File: src/rtl/noc_pkg.sv
// Shared NoC types: arbiter FSM states and flit type encodings.
package noc_pkg;

   typedef enum logic {
      ST_IDLE = 1'b0,
      ST_HOLD = 1'b1
   } arb_state_e;

   typedef enum logic [1:0] {
      TYPE_HEAD     = 2'b00,
      TYPE_BODY     = 2'b01,
      TYPE_TAIL     = 2'b10,
      TYPE_HEADTAIL = 2'b11
   } flit_type_e;

endpackage

File: src/rtl/output_arbiter_if.sv
// Request/grant bundle between the input VCs and one output port arbiter.
interface output_arbiter_if #(
   parameter int REQ_N = 4,
   parameter int IDX_W = $clog2(REQ_N)
);
   logic [REQ_N-1:0] req_i;
   logic [REQ_N-1:0] send_i;
   logic [REQ_N-1:0] tail_i;
   logic             rdy_i;
   logic [REQ_N-1:0] grt_o;
   logic [IDX_W-1:0] grt_idx_o;
   logic             lck_o;
   logic             err_o;

   modport master (
      output req_i, send_i, tail_i, rdy_i,
      input  grt_o, grt_idx_o, lck_o, err_o
   );

   modport slave (
      input  req_i, send_i, tail_i, rdy_i,
      output grt_o, grt_idx_o, lck_o, err_o
   );
endinterface

File: src/rtl/output_arbiter_rr_pick.sv
// Combinational round-robin search: first set request strictly after ptr, wrapping.
module rr_pick #(
   parameter int REQ_N = 4,
   parameter int IDX_W = $clog2(REQ_N)
) (
   input  logic [REQ_N-1:0] req,
   input  logic [IDX_W-1:0] ptr,
   output logic [REQ_N-1:0] onehot,
   output logic [IDX_W-1:0] idx,
   output logic             any
);
   logic [IDX_W-1:0] j;

   always_comb begin
      onehot = '0;
      idx    = '0;
      any    = 1'b0;
      j      = '0;
      for (int i = 1; i <= REQ_N; i++) begin
         j = IDX_W'((int'(ptr) + i) % REQ_N);
         if (!any && req[j]) begin
            any       = 1'b1;
            idx       = j;
            onehot[j] = 1'b1;
         end
      end
   end
endmodule

File: src/rtl/output_arbiter.sv
// Round-robin output port arbiter, packet-locked, registered grant one cycle after request.
// rdy_i low freezes the stall timer so a backpressured owner keeps the port indefinitely.
module output_arbiter
   import noc_pkg::*;
#(
   parameter int REQ_N   = 4,
   parameter int TIMEOUT = 64,
   parameter int IDX_W   = $clog2(REQ_N)
) (
   input logic             clk,
   input logic             rst,
   output_arbiter_if.slave arb
);
   localparam int               CNT_W    = $clog2(TIMEOUT + 1);
   localparam logic [CNT_W-1:0] CNT_MAX  = CNT_W'(TIMEOUT);
   localparam logic [CNT_W-1:0] CNT_LAST = CNT_W'(TIMEOUT - 1);

   arb_state_e       state, state_n;
   logic [REQ_N-1:0] grt_q, grt_n;
   logic [IDX_W-1:0] idx_q, idx_n;
   logic [IDX_W-1:0] ptr_q, ptr_n;
   logic [CNT_W-1:0] cnt_q, cnt_n;
   logic             err_q, err_n;

   logic [REQ_N-1:0] pick_oh;
   logic [IDX_W-1:0] pick_idx;
   logic             pick_any;
   logic             own_send, own_tail, own_req, stalled, stall_hit;

   assign own_send  = arb.send_i[idx_q];
   assign own_tail  = arb.tail_i[idx_q];
   assign own_req   = arb.req_i[idx_q];
   assign stalled   = arb.rdy_i && !own_send;
   assign stall_hit = stalled && (cnt_q >= CNT_LAST);

   // Masking with grt_q drops the owner's own request on handover; in IDLE grt_q is zero.
   rr_pick #(.REQ_N(REQ_N), .IDX_W(IDX_W)) u_pick (
      .req    (arb.req_i & ~grt_q),
      .ptr    ((state == ST_HOLD) ? idx_q : ptr_q),
      .onehot (pick_oh),
      .idx    (pick_idx),
      .any    (pick_any)
   );

   always_comb begin
      state_n = state;
      grt_n   = grt_q;
      idx_n   = idx_q;
      ptr_n   = ptr_q;
      cnt_n   = cnt_q;
      err_n   = err_q | (|(arb.send_i & ~grt_q));
      if (state == ST_IDLE) begin
         cnt_n = '0;
         if (pick_any) begin
            state_n = ST_HOLD;
            grt_n   = pick_oh;
            idx_n   = pick_idx;
         end
      end else if (own_send && own_tail) begin
         ptr_n = idx_q;
         cnt_n = '0;
         if (pick_any) begin
            grt_n = pick_oh;
            idx_n = pick_idx;
         end else begin
            state_n = ST_IDLE;
            grt_n   = '0;
            idx_n   = '0;
         end
      end else if (!own_req || stall_hit) begin
         state_n = ST_IDLE;
         grt_n   = '0;
         idx_n   = '0;
         ptr_n   = idx_q;
         cnt_n   = '0;
         err_n   = 1'b1;
      end else if (own_send) begin
         cnt_n = '0;
      end else if (stalled && cnt_q != CNT_MAX) begin
         cnt_n = cnt_q + CNT_W'(1);
      end
   end

   always_ff @(posedge clk or posedge rst) begin
      if (rst) begin
         state <= ST_IDLE;
         grt_q <= '0;
         idx_q <= '0;
         ptr_q <= IDX_W'(REQ_N - 1);
         cnt_q <= '0;
         err_q <= 1'b0;
      end else begin
         state <= state_n;
         grt_q <= grt_n;
         idx_q <= idx_n;
         ptr_q <= ptr_n;
         cnt_q <= cnt_n;
         err_q <= err_n;
      end
   end

   assign arb.grt_o     = grt_q;
   assign arb.grt_idx_o = idx_q;
   assign arb.lck_o     = (state == ST_HOLD);
   assign arb.err_o     = err_q;
endmodule

File: src/flat_wrapper.sv
// flat-port wrapper written by rule: the top's interface ports become plain ports
module output_arbiter_flat import noc_pkg::*;
#(
   parameter int REQ_N   = 4,
   parameter int TIMEOUT = 64,
   parameter int IDX_W   = $clog2(REQ_N)
)
  (clk, rst, arb_req_i, arb_send_i, arb_tail_i, arb_rdy_i, arb_grt_o, arb_grt_idx_o, arb_lck_o, arb_err_o);
  output_arbiter_if #(.REQ_N(REQ_N), .IDX_W(IDX_W)) arb_i ();
  input logic clk;
  input logic rst;
  input wire logic [$bits(arb_i.req_i)-1:0] arb_req_i;
  input wire logic [$bits(arb_i.send_i)-1:0] arb_send_i;
  input wire logic [$bits(arb_i.tail_i)-1:0] arb_tail_i;
  input wire logic [$bits(arb_i.rdy_i)-1:0] arb_rdy_i;
  output wire logic [$bits(arb_i.grt_o)-1:0] arb_grt_o;
  output wire logic [$bits(arb_i.grt_idx_o)-1:0] arb_grt_idx_o;
  output wire logic [$bits(arb_i.lck_o)-1:0] arb_lck_o;
  output wire logic [$bits(arb_i.err_o)-1:0] arb_err_o;
  assign arb_i.req_i = arb_req_i;
  assign arb_i.send_i = arb_send_i;
  assign arb_i.tail_i = arb_tail_i;
  assign arb_i.rdy_i = arb_rdy_i;
  assign arb_grt_o = arb_i.grt_o;
  assign arb_grt_idx_o = arb_i.grt_idx_o;
  assign arb_lck_o = arb_i.lck_o;
  assign arb_err_o = arb_i.err_o;
  output_arbiter #(.REQ_N(REQ_N), .TIMEOUT(TIMEOUT), .IDX_W(IDX_W)) u_core (.clk(clk), .rst(rst), .arb(arb_i));
endmodule
File: config.mk
export PLATFORM = ihp-sg13g2
export DESIGN_NAME = output_arbiter_flat
export DESIGN_NICKNAME = d
export VERILOG_FILES = /design/src/rtl/noc_pkg.sv /design/src/rtl/output_arbiter_if.sv /design/src/rtl/output_arbiter_rr_pick.sv /design/src/rtl/output_arbiter.sv /design/src/flat_wrapper.sv
export SDC_FILE = /design/constraint.sdc
export NUM_CORES = 1
export LEC_CHECK = 0
export ABC_AREA = 0
export CORE_UTILIZATION = 40
export CTS_CLUSTER_SIZE = 4
export DETAILED_ROUTE_END_ITERATION = 8
export DONT_BUFFER_PORTS = 1
export GPL_TIMING_DRIVEN = 0
export PLACE_DENSITY = 0.54
export SYNTH_ARGS = -nofsm -noshare
export SYNTH_HDL_FRONTEND = slang
export SYNTH_SLANG_ARGS = --single-unit
File: constraint.sdc
create_clock -name clk -period 1.2 [get_ports clk]
set_clock_uncertainty 0.15 [all_clocks]
set_input_delay 0.06 -clock clk [delete_from_list [all_inputs] [get_ports clk]]
set_output_delay 0.06 -clock clk [all_outputs]
set_load 0.01 [all_outputs]
==> flow_metrics.env, run 1 <==
export IMPL_hp_start="arb_req_i[1]"
export IMPL_min_to="u_core.arb.grt_o[1]$_DFFE_PP0P_"
export IMPL_netlist_top_cell_by_area="dfrbpq_1"
export IMPL_dr_first_iter_drc_count=76
export IMPL_synth_cell_area_um2=2067
export IMPL_grt_pass1_vias=1118
export IMPL_grt_overflow=0
export IMPL_tightest_slew_ns=0.2330
export IMPL_start_util_pct=42.47
export IMPL_hold_class="in -> reg"
export IMPL_powerDensity_nw_per_um2=1020
export IMPL_maxSlewHeadroom_pct=90.71
export IMPL_yosysUniqueCellTypes=29
export IMPL_total_power_mw=2.551
export IMPL_vias_per_cell=6.663
export IMPL_synth_net_count=151
export IMPL_clockBufferDepth=2
export IMPL_yosys_top_cells_count="dfrbpq_1 (17), o21ai_1 (13), nand2_1 (12)"
export IMPL_io_pins=23
export IMPL_timing_reg2reg_setup_slack_ns=-0.16
export IMPL_dr_pass1_iters=4
export IMPL_peakVddDrop_mv=18.88
export IMPL_synth_area_top_cells="dfrbpq_1 (40%), o21ai_1 (5.7%), mux4_1 (5.5%)"
export IMPL_diodes=0
export IMPL_layout_setup_ws_ns=-0.1622
export IMPL_fin_crit_sh_pct=113.5
export IMPL_numCtsBuffers=5
export IMPL_r2r_start="u_core.arb.grt_idx_o[0]$_DFFE_PP0P_"
export IMPL_crit_path_cell_trace="buf_8, mux4_1, buf_1, nor2b_2, o21ai_1, nand2_2, a21o_1"
export IMPL_grt_pass1_wl_um=7034
export IMPL_run_status="finished with violations"
export IMPL_yosys_area_top_type_share_pct=40.30
export IMPL_clock_fmax_ghz=0.7341
export IMPL_dp_hpwl_um=3352
export IMPL_grt_max_degree=9
export IMPL_path_max_fanout=4
export IMPL_routed_wl_um=4409
export IMPL_syn2layout_area_growth_pct=20.98
export IMPL_cts_tree="done"
export IMPL_vias=1126
export IMPL_maxSlewViolCount=0
export IMPL_violations="negative setup slack"
export IMPL_final_area_um2=2500
export IMPL_cpLargestDelayFamily="compound AO/OA/AOI/OAI gates"
export IMPL_clockRootBuffer="buf_4"
export IMPL_setup_viol=16
export IMPL_grt_usage_pct=5.637
export IMPL_place_congestion=0.5166
export IMPL_clock_latency_ns=0.18
export IMPL_yosys_most_used_dff="dfrbpq_1"
export IMPL_arrival_ns=1.28
export IMPL_crit_path_end_kind="flop"
export IMPL_drc=0
export IMPL_fp_dieH_um=106.9
export IMPL_hold_violations=0
export IMPL_r2r_end="u_core.arb.grt_o[3]$_DFFE_PP0P_"
export IMPL_drv_fanout=0
export IMPL_postSynthAreaPerCell_um2=15.20
export IMPL_period_needed_ns=1.362
export IMPL_placementRows=18
export IMPL_yosys_warnings=1
export IMPL_dp_slack_ns=-0.2787
export IMPL_path_clk_slew_ns=0.04
export IMPL_core_um2=4866
export IMPL_yosysMostFrequentCell="dfrbpq_1"
export IMPL_required_ns=1.12
export IMPL_p_leak_nw=159.0
export IMPL_dieWidth_um=106.9
export IMPL_io_buffers=0
export IMPL_synthCells=136
export IMPL_synth_seq_cells=17
export IMPL_rsz0062_at_grt="true"
export IMPL_crit_buf_inv=2
export IMPL_nets=183
export IMPL_r2r_cells=7
export IMPL_crit_type="reg -> reg"
export IMPL_antenna_found_initial=0
export IMPL_drive_above_1_share_pct=18.34
export IMPL_clock_sinks=17
export IMPL_tap_cell_count=0
export IMPL_wl_per_cell_um=26.09
export IMPL_placed_cell_area_um2=2090
export IMPL_slowest_delay_ns=0.25
export IMPL_holdPathStages=3
export IMPL_drv_cap=0
export IMPL_worst_setup_path_start_kind="flop"
export IMPL_drtAntennaViolNets=0
export IMPL_ys_seq_area_share_pct=40.30
export IMPL_htreeDepth=2
export IMPL_slowest_stage="mux4_1"
export IMPL_dieArea_um2=11420
cell usage in the layout (no fill, tap or decap), types with 3 or more instances in the layout:
master | netlist | layout
a221oi_1 | 5 | 5
a21oi_1 | 7 | 5
o21ai_1 | 13 | 13
dlygate4sd3_1 | 0 | 7
nand2b_1 | 10 | 10
nand4_1 | 3 | 3
nand3_1 | 5 | 5
dfrbpq_1 | 17 | 13
inv_1 | 10 | 13
nand2_1 | 12 | 10
a21o_1 | 6 | 6
buf_4 | 0 | 8
buf_2 | 1 | 3
nor2b_1 | 5 | 4
dfrbpq_2 | 0 | 4
nand2_2 | 2 | 4
a22oi_1 | 7 | 7
mux4_1 | 3 | 3
buf_1 | 1 | 13
nor2_2 | 0 | 5
nor2_1 | 11 | 6
through the flow:
step,utilization [%],TNS [ns],hold slack (ns),cells
final,51.38,-1.995,0.01452,169
after global placement,42.51,-2.500,0.03498,136
after floorplan,-,-0.6684,0.02065,136
after global routing,51.38,-3.472,0.03014,169
after detailed placement,42.95,-2.722,0.04524,139
after CTS,49.81,-1.814,0.001899,166
layout make-up:
| cell class | instances | area, um^2 |
|---|---|---|
| plain buffers | 3 | 41.73 |
| clock buffers | 5 | 72.58 |
| clock inverters | 3 | 16.33 |
| repair buffers | 25 | 284.9 |
| inverters | 10 | 54.43 |
| flip-flops and latches | 17 | 840.1 |
| fillers | 295 | 2366 |
| multi-input cells | 106 | 1190 |
state kept, by name, summed over array words and instances (netlist names):
name                  count
u_core.ptr_q              2
u_core.cnt_q              7
u_core.arb.grt_o          4
u_core.arb.lck_o          1
u_core.arb.grt_idx_o      2
u_core.arb.err_o          1
layer usage:
metal / track usage [%] / wire, um / vias to the layer above / part of all wire [%]
Metal1: - / - / 573 / -
Metal2: 15.42 / 2496 / 517 / 57
Metal3: 7.983 / 1692 / 36 / 38
Metal5: 0 / 0 / - / 0
Metal4: 0.08565 / 221 / 0 / 5.0
worst min-delay path, cell delays in order:
cell	delay, ns
nand2b_1	0.10
a221oi_1	0.07
a21o_1	0.08
repair_timing:
item	4_1_cts	5_1_grt
endpoints found under the hold margin	7	0
setup endpoints to repair	17	25
setup buffers	12	3
resized for setup	11	8
hold buffers	7	0
pin swaps	12	4
worst max path at each step:
stage	startpoint	endpoint	slack, ns	cells past startpoint
after global routing	u_core.arb.grt_idx_o[0]$_DFFE_PP0P_	u_core.arb.grt_o[1]$_DFFE_PP0P_	-0.25	7
final	u_core.arb.grt_idx_o[0]$_DFFE_PP0P_	u_core.arb.grt_o[3]$_DFFE_PP0P_	-0.16	7
after global placement	u_core.arb.grt_idx_o[0]$_DFFE_PP0P_	u_core.ptr_q[0]$_DFFE_PP1P_	-0.24	6
after floorplan	u_core.arb.grt_idx_o[0]$_DFFE_PP0P_	u_core.ptr_q[0]$_DFFE_PP1P_	-0.12	6
after CTS	u_core.arb.grt_idx_o[0]$_DFFE_PP0P_	u_core.arb.grt_idx_o[0]$_DFFE_PP0P_	-0.16	6
after detailed placement	u_core.arb.lck_o$_DFF_PP0_	u_core.arb.grt_o[0]$_DFFE_PP0P_	-0.28	7
power breakdown:
group,internal [mW],switching [mW]
clock network,0.160,0.133
registers,0.964,0.118
logic,0.573,0.602
logic make-up after synthesis:
group	after synthesis	share of synthesized area, %
compound gates	38	19.66
xor+xnor	4	2.810
buf+inv	13	4.566
flops	17	40.30
mux	5	7.288
simple gates	59	25.38
No activity file was read; power rests on OpenSTA's default activity.
==> inputs of run 2 (changes only) <==
--- a/config.mk
+++ b/config.mk
@@ -10,8 +10,7 @@
 export CTS_CLUSTER_SIZE = 4
 export DETAILED_ROUTE_END_ITERATION = 8
 export DONT_BUFFER_PORTS = 1
-export GPL_TIMING_DRIVEN = 0
-export PLACE_DENSITY = 0.54
+export PLACE_DENSITY = 0.52
 export SYNTH_ARGS = -nofsm -noshare
 export SYNTH_HDL_FRONTEND = slang
 export SYNTH_SLANG_ARGS = --single-unit
==> constraint.sdc (replaced) <==
create_clock -name clk -period 1.7 [get_ports clk]
set_clock_uncertainty 0.15 [all_clocks]
set_input_delay 0.085 -clock clk [delete_from_list [all_inputs] [get_ports clk]]
set_output_delay 0.085 -clock clk [all_outputs]
set_load 0.01 [all_outputs]
==> run 2 against run 1 <==
- the run now ends clean
- global-route usage decreased by 0.21 points
- core utilization is 5.8 points lower
- final area decreased by 11%
- first-iteration DRC count decreased by 22%
- flip-flop and latch count stayed put
- count of clock-buffer cells in the layout unchanged
- critical endpoint is now u_core.arb.err_o$_DFF_PP0_
- largest cell class unchanged
- highest routed layer unchanged
==> flow_metrics.env, run 2 (synthesis gave the netlist of run 1 again) <==
export IMPL_clock_sinks=17
export IMPL_dieWidth_um=106.9
export IMPL_crit_path_cell_trace="buf_1, mux4_1, a21oi_1, nand2_1, nand4_1, dlygate4sd3_1"
export IMPL_io_buffers=0
export IMPL_vias=1024
export IMPL_grt_usage_pct=5.423
export IMPL_tightest_slew_ns=0.3488
export IMPL_path_max_fanout=6
export IMPL_hold_class="in -> reg"
export IMPL_largest_reg_flops=7
export IMPL_holdPathStages=3
export IMPL_crit_buf_inv=2
export IMPL_hp_start="arb_req_i[3]"
export IMPL_htreeDepth=2
export IMPL_place_congestion=0.5457
export IMPL_grt_overflow=0
export IMPL_cpLargestDelayFamily="buffers and inverters"
export IMPL_slowest_stage="dlygate4sd3_1"
export IMPL_placementRows=18
export IMPL_run_status="complete, no violations"
export IMPL_fin_crit_sh_pct=94.42
export IMPL_required_ns=1.62
export IMPL_dr_pass1_iters=4
export IMPL_start_util_pct=42.47
export IMPL_core_um2=4866
export IMPL_diodes=0
export IMPL_drive_above_1_share_pct=6.000
export IMPL_r2r_end="u_core.arb.err_o$_DFF_PP0_"
export IMPL_crit_path_end_kind="flop"
export IMPL_routed_wl_um=4133
export IMPL_period_needed_ns=1.605
export IMPL_arrival_ns=1.53
export IMPL_syn2layout_area_growth_pct=7.375
export IMPL_finalSetupTns_ns=0
export IMPL_maxSlewHeadroom_pct=86.09
export IMPL_nets=164
export IMPL_numCtsBuffers=5
export IMPL_grt_pass1_vias=1103
export IMPL_fp_dieH_um=106.9
export IMPL_antenna_found_initial=0
export IMPL_io_pins=23
export IMPL_drv_cap=0
export IMPL_clock_fmax_ghz=0.6230
export IMPL_clockBufferDepth=2
export IMPL_dr_first_iter_drc_count=59
export IMPL_total_power_mw=1.638
export IMPL_cts_setup_buffers=0
export IMPL_rsz0062_at_grt="false"
export IMPL_cts_tree="done"
export IMPL_peakVddDrop_mv=4.956
export IMPL_crit_type="reg -> reg"
export IMPL_slowest_delay_ns=0.36
export IMPL_startpoint="u_core.arb.grt_idx_o[0]$_DFFE_PP0P_"
export IMPL_timing_reg2reg_setup_slack_ns=0.09
export IMPL_worst_setup_path_start_kind="flop"
export IMPL_path_clk_slew_ns=0.04
export IMPL_powerDensity_nw_per_um2=738.2
export IMPL_tap_cell_count=0
export IMPL_dieArea_um2=11420
export IMPL_largest_register="u_core.cnt_q"
export IMPL_r2r_cells=6
export IMPL_maxSlewViolCount=0
export IMPL_drc=0
export IMPL_grt_pass1_wl_um=6609
export IMPL_fillCellCount=305
export IMPL_p_leak_nw=173.8
export IMPL_layout_commonest_cell="dfrbpq_1"
export IMPL_hold_violations=0
export IMPL_clock_latency_ns=0.18
export IMPL_dp_hpwl_um=3330
export IMPL_vias_per_cell=6.827
export IMPL_wl_per_cell_um=27.55
export IMPL_setup_viol=0
export IMPL_clockRootBuffer="buf_4"
export IMPL_final_cell_mix="dfrbpq_1 (16), inv_1 (13), o21ai_1 (13), nand2_1 (12), nor2_1 (11)"
export IMPL_drtAntennaViolNets=0
export IMPL_drv_fanout=0
export IMPL_r2r_start="u_core.arb.grt_idx_o[0]$_DFFE_PP0P_"
export IMPL_min_to="u_core.arb.grt_o[3]$_DFFE_PP0P_"
export IMPL_grt_max_degree=9
## run 2: changes by cell type in the layout (fill, tap and decap cells not counted), moves of 3 or more
cell | previous run | this run
buf_1 | 13 | 5
nor2_1 | 6 | 11
nor2_2 | 5 | 0
buf_2 | 3 | 0
buf_4 | 8 | 5
dfrbpq_1 | 13 | 16
dfrbpq_2 | 4 | 1
dlygate4sd3_1 | 7 | 4
## run 2: worst register-to-register path, stage delays in order, from the launching register on
cell and delay, ns:
dfrbpq_2 0.24, buf_1 0.15, mux4_1 0.28, a21oi_1 0.17, nand2_1 0.10, nand4_1 0.05, dlygate4sd3_1 0.36
## run 2: worst max-delay path by stage
stage	endpoint	slack [ns]	cells past startpoint
6_report	u_core.arb.err_o$_DFF_PP0_	0.09	6
5_1_grt	u_core.arb.err_o$_DFF_PP0_	0.009	6
4_1_cts	u_core.arb.err_o$_DFF_PP0_	0.02	6
3_5_place_dp	u_core.ptr_q[0]$_DFFE_PP1P_	0.24	5
3_3_place_gp	u_core.ptr_q[1]$_DFFE_PP1P_	0.28	6
2_1_floorplan	u_core.ptr_q[0]$_DFFE_PP1P_	0.37	6
## run 2: cell type report
type / count / area, um^2 / area share [%]
flip-flops and latches: 17 / 834.6 / 37.61
multi-input cells: 106 / 1139 / 51.35
repair buffers: 9 / 101.6 / 4.579
clock inverters: 3 / 16.33 / 0.7359
clock buffers: 5 / 72.58 / 3.271
inverters: 10 / 54.43 / 2.453
## run 2: layer usage
layer	GRT usage (%)	routed length (um)	vias to the layer above
Metal1	-	-	531
Metal2	11.91	1910	477
Metal3	9.971	2150	16
Metal4	0	72	0
Metal5	0	0	-
## run 2: timing repair
item,CTS,global route
endpoints found under the setup margin,0,1
gates resized for setup,0,1
hold endpoints to repair,8,0
hold buffers,4,0
## run 2: through the flow
stage	cells	instance area, um^2	hold WS (ns)	worst slack (ns)	utilization, %
after detailed placement	138	2063	0.05821	0.2421	42.39
after floorplan	136	2067	0.04564	0.3703	-
after CTS	150	2217	0.003533	0.02377	45.56
after global routing	150	2219	0.02468	0.009215	45.60
final	150	2219	0.01274	0.09478	45.60
after global placement	138	2063	0.06572	0.2843	42.39
## run 2: power breakdown
group          switching (mW)  internal [mW]  total, mW
Clock                  0.0981          0.113      0.211
Combinational           0.374          0.288      0.662
Sequential             0.0883          0.676      0.764
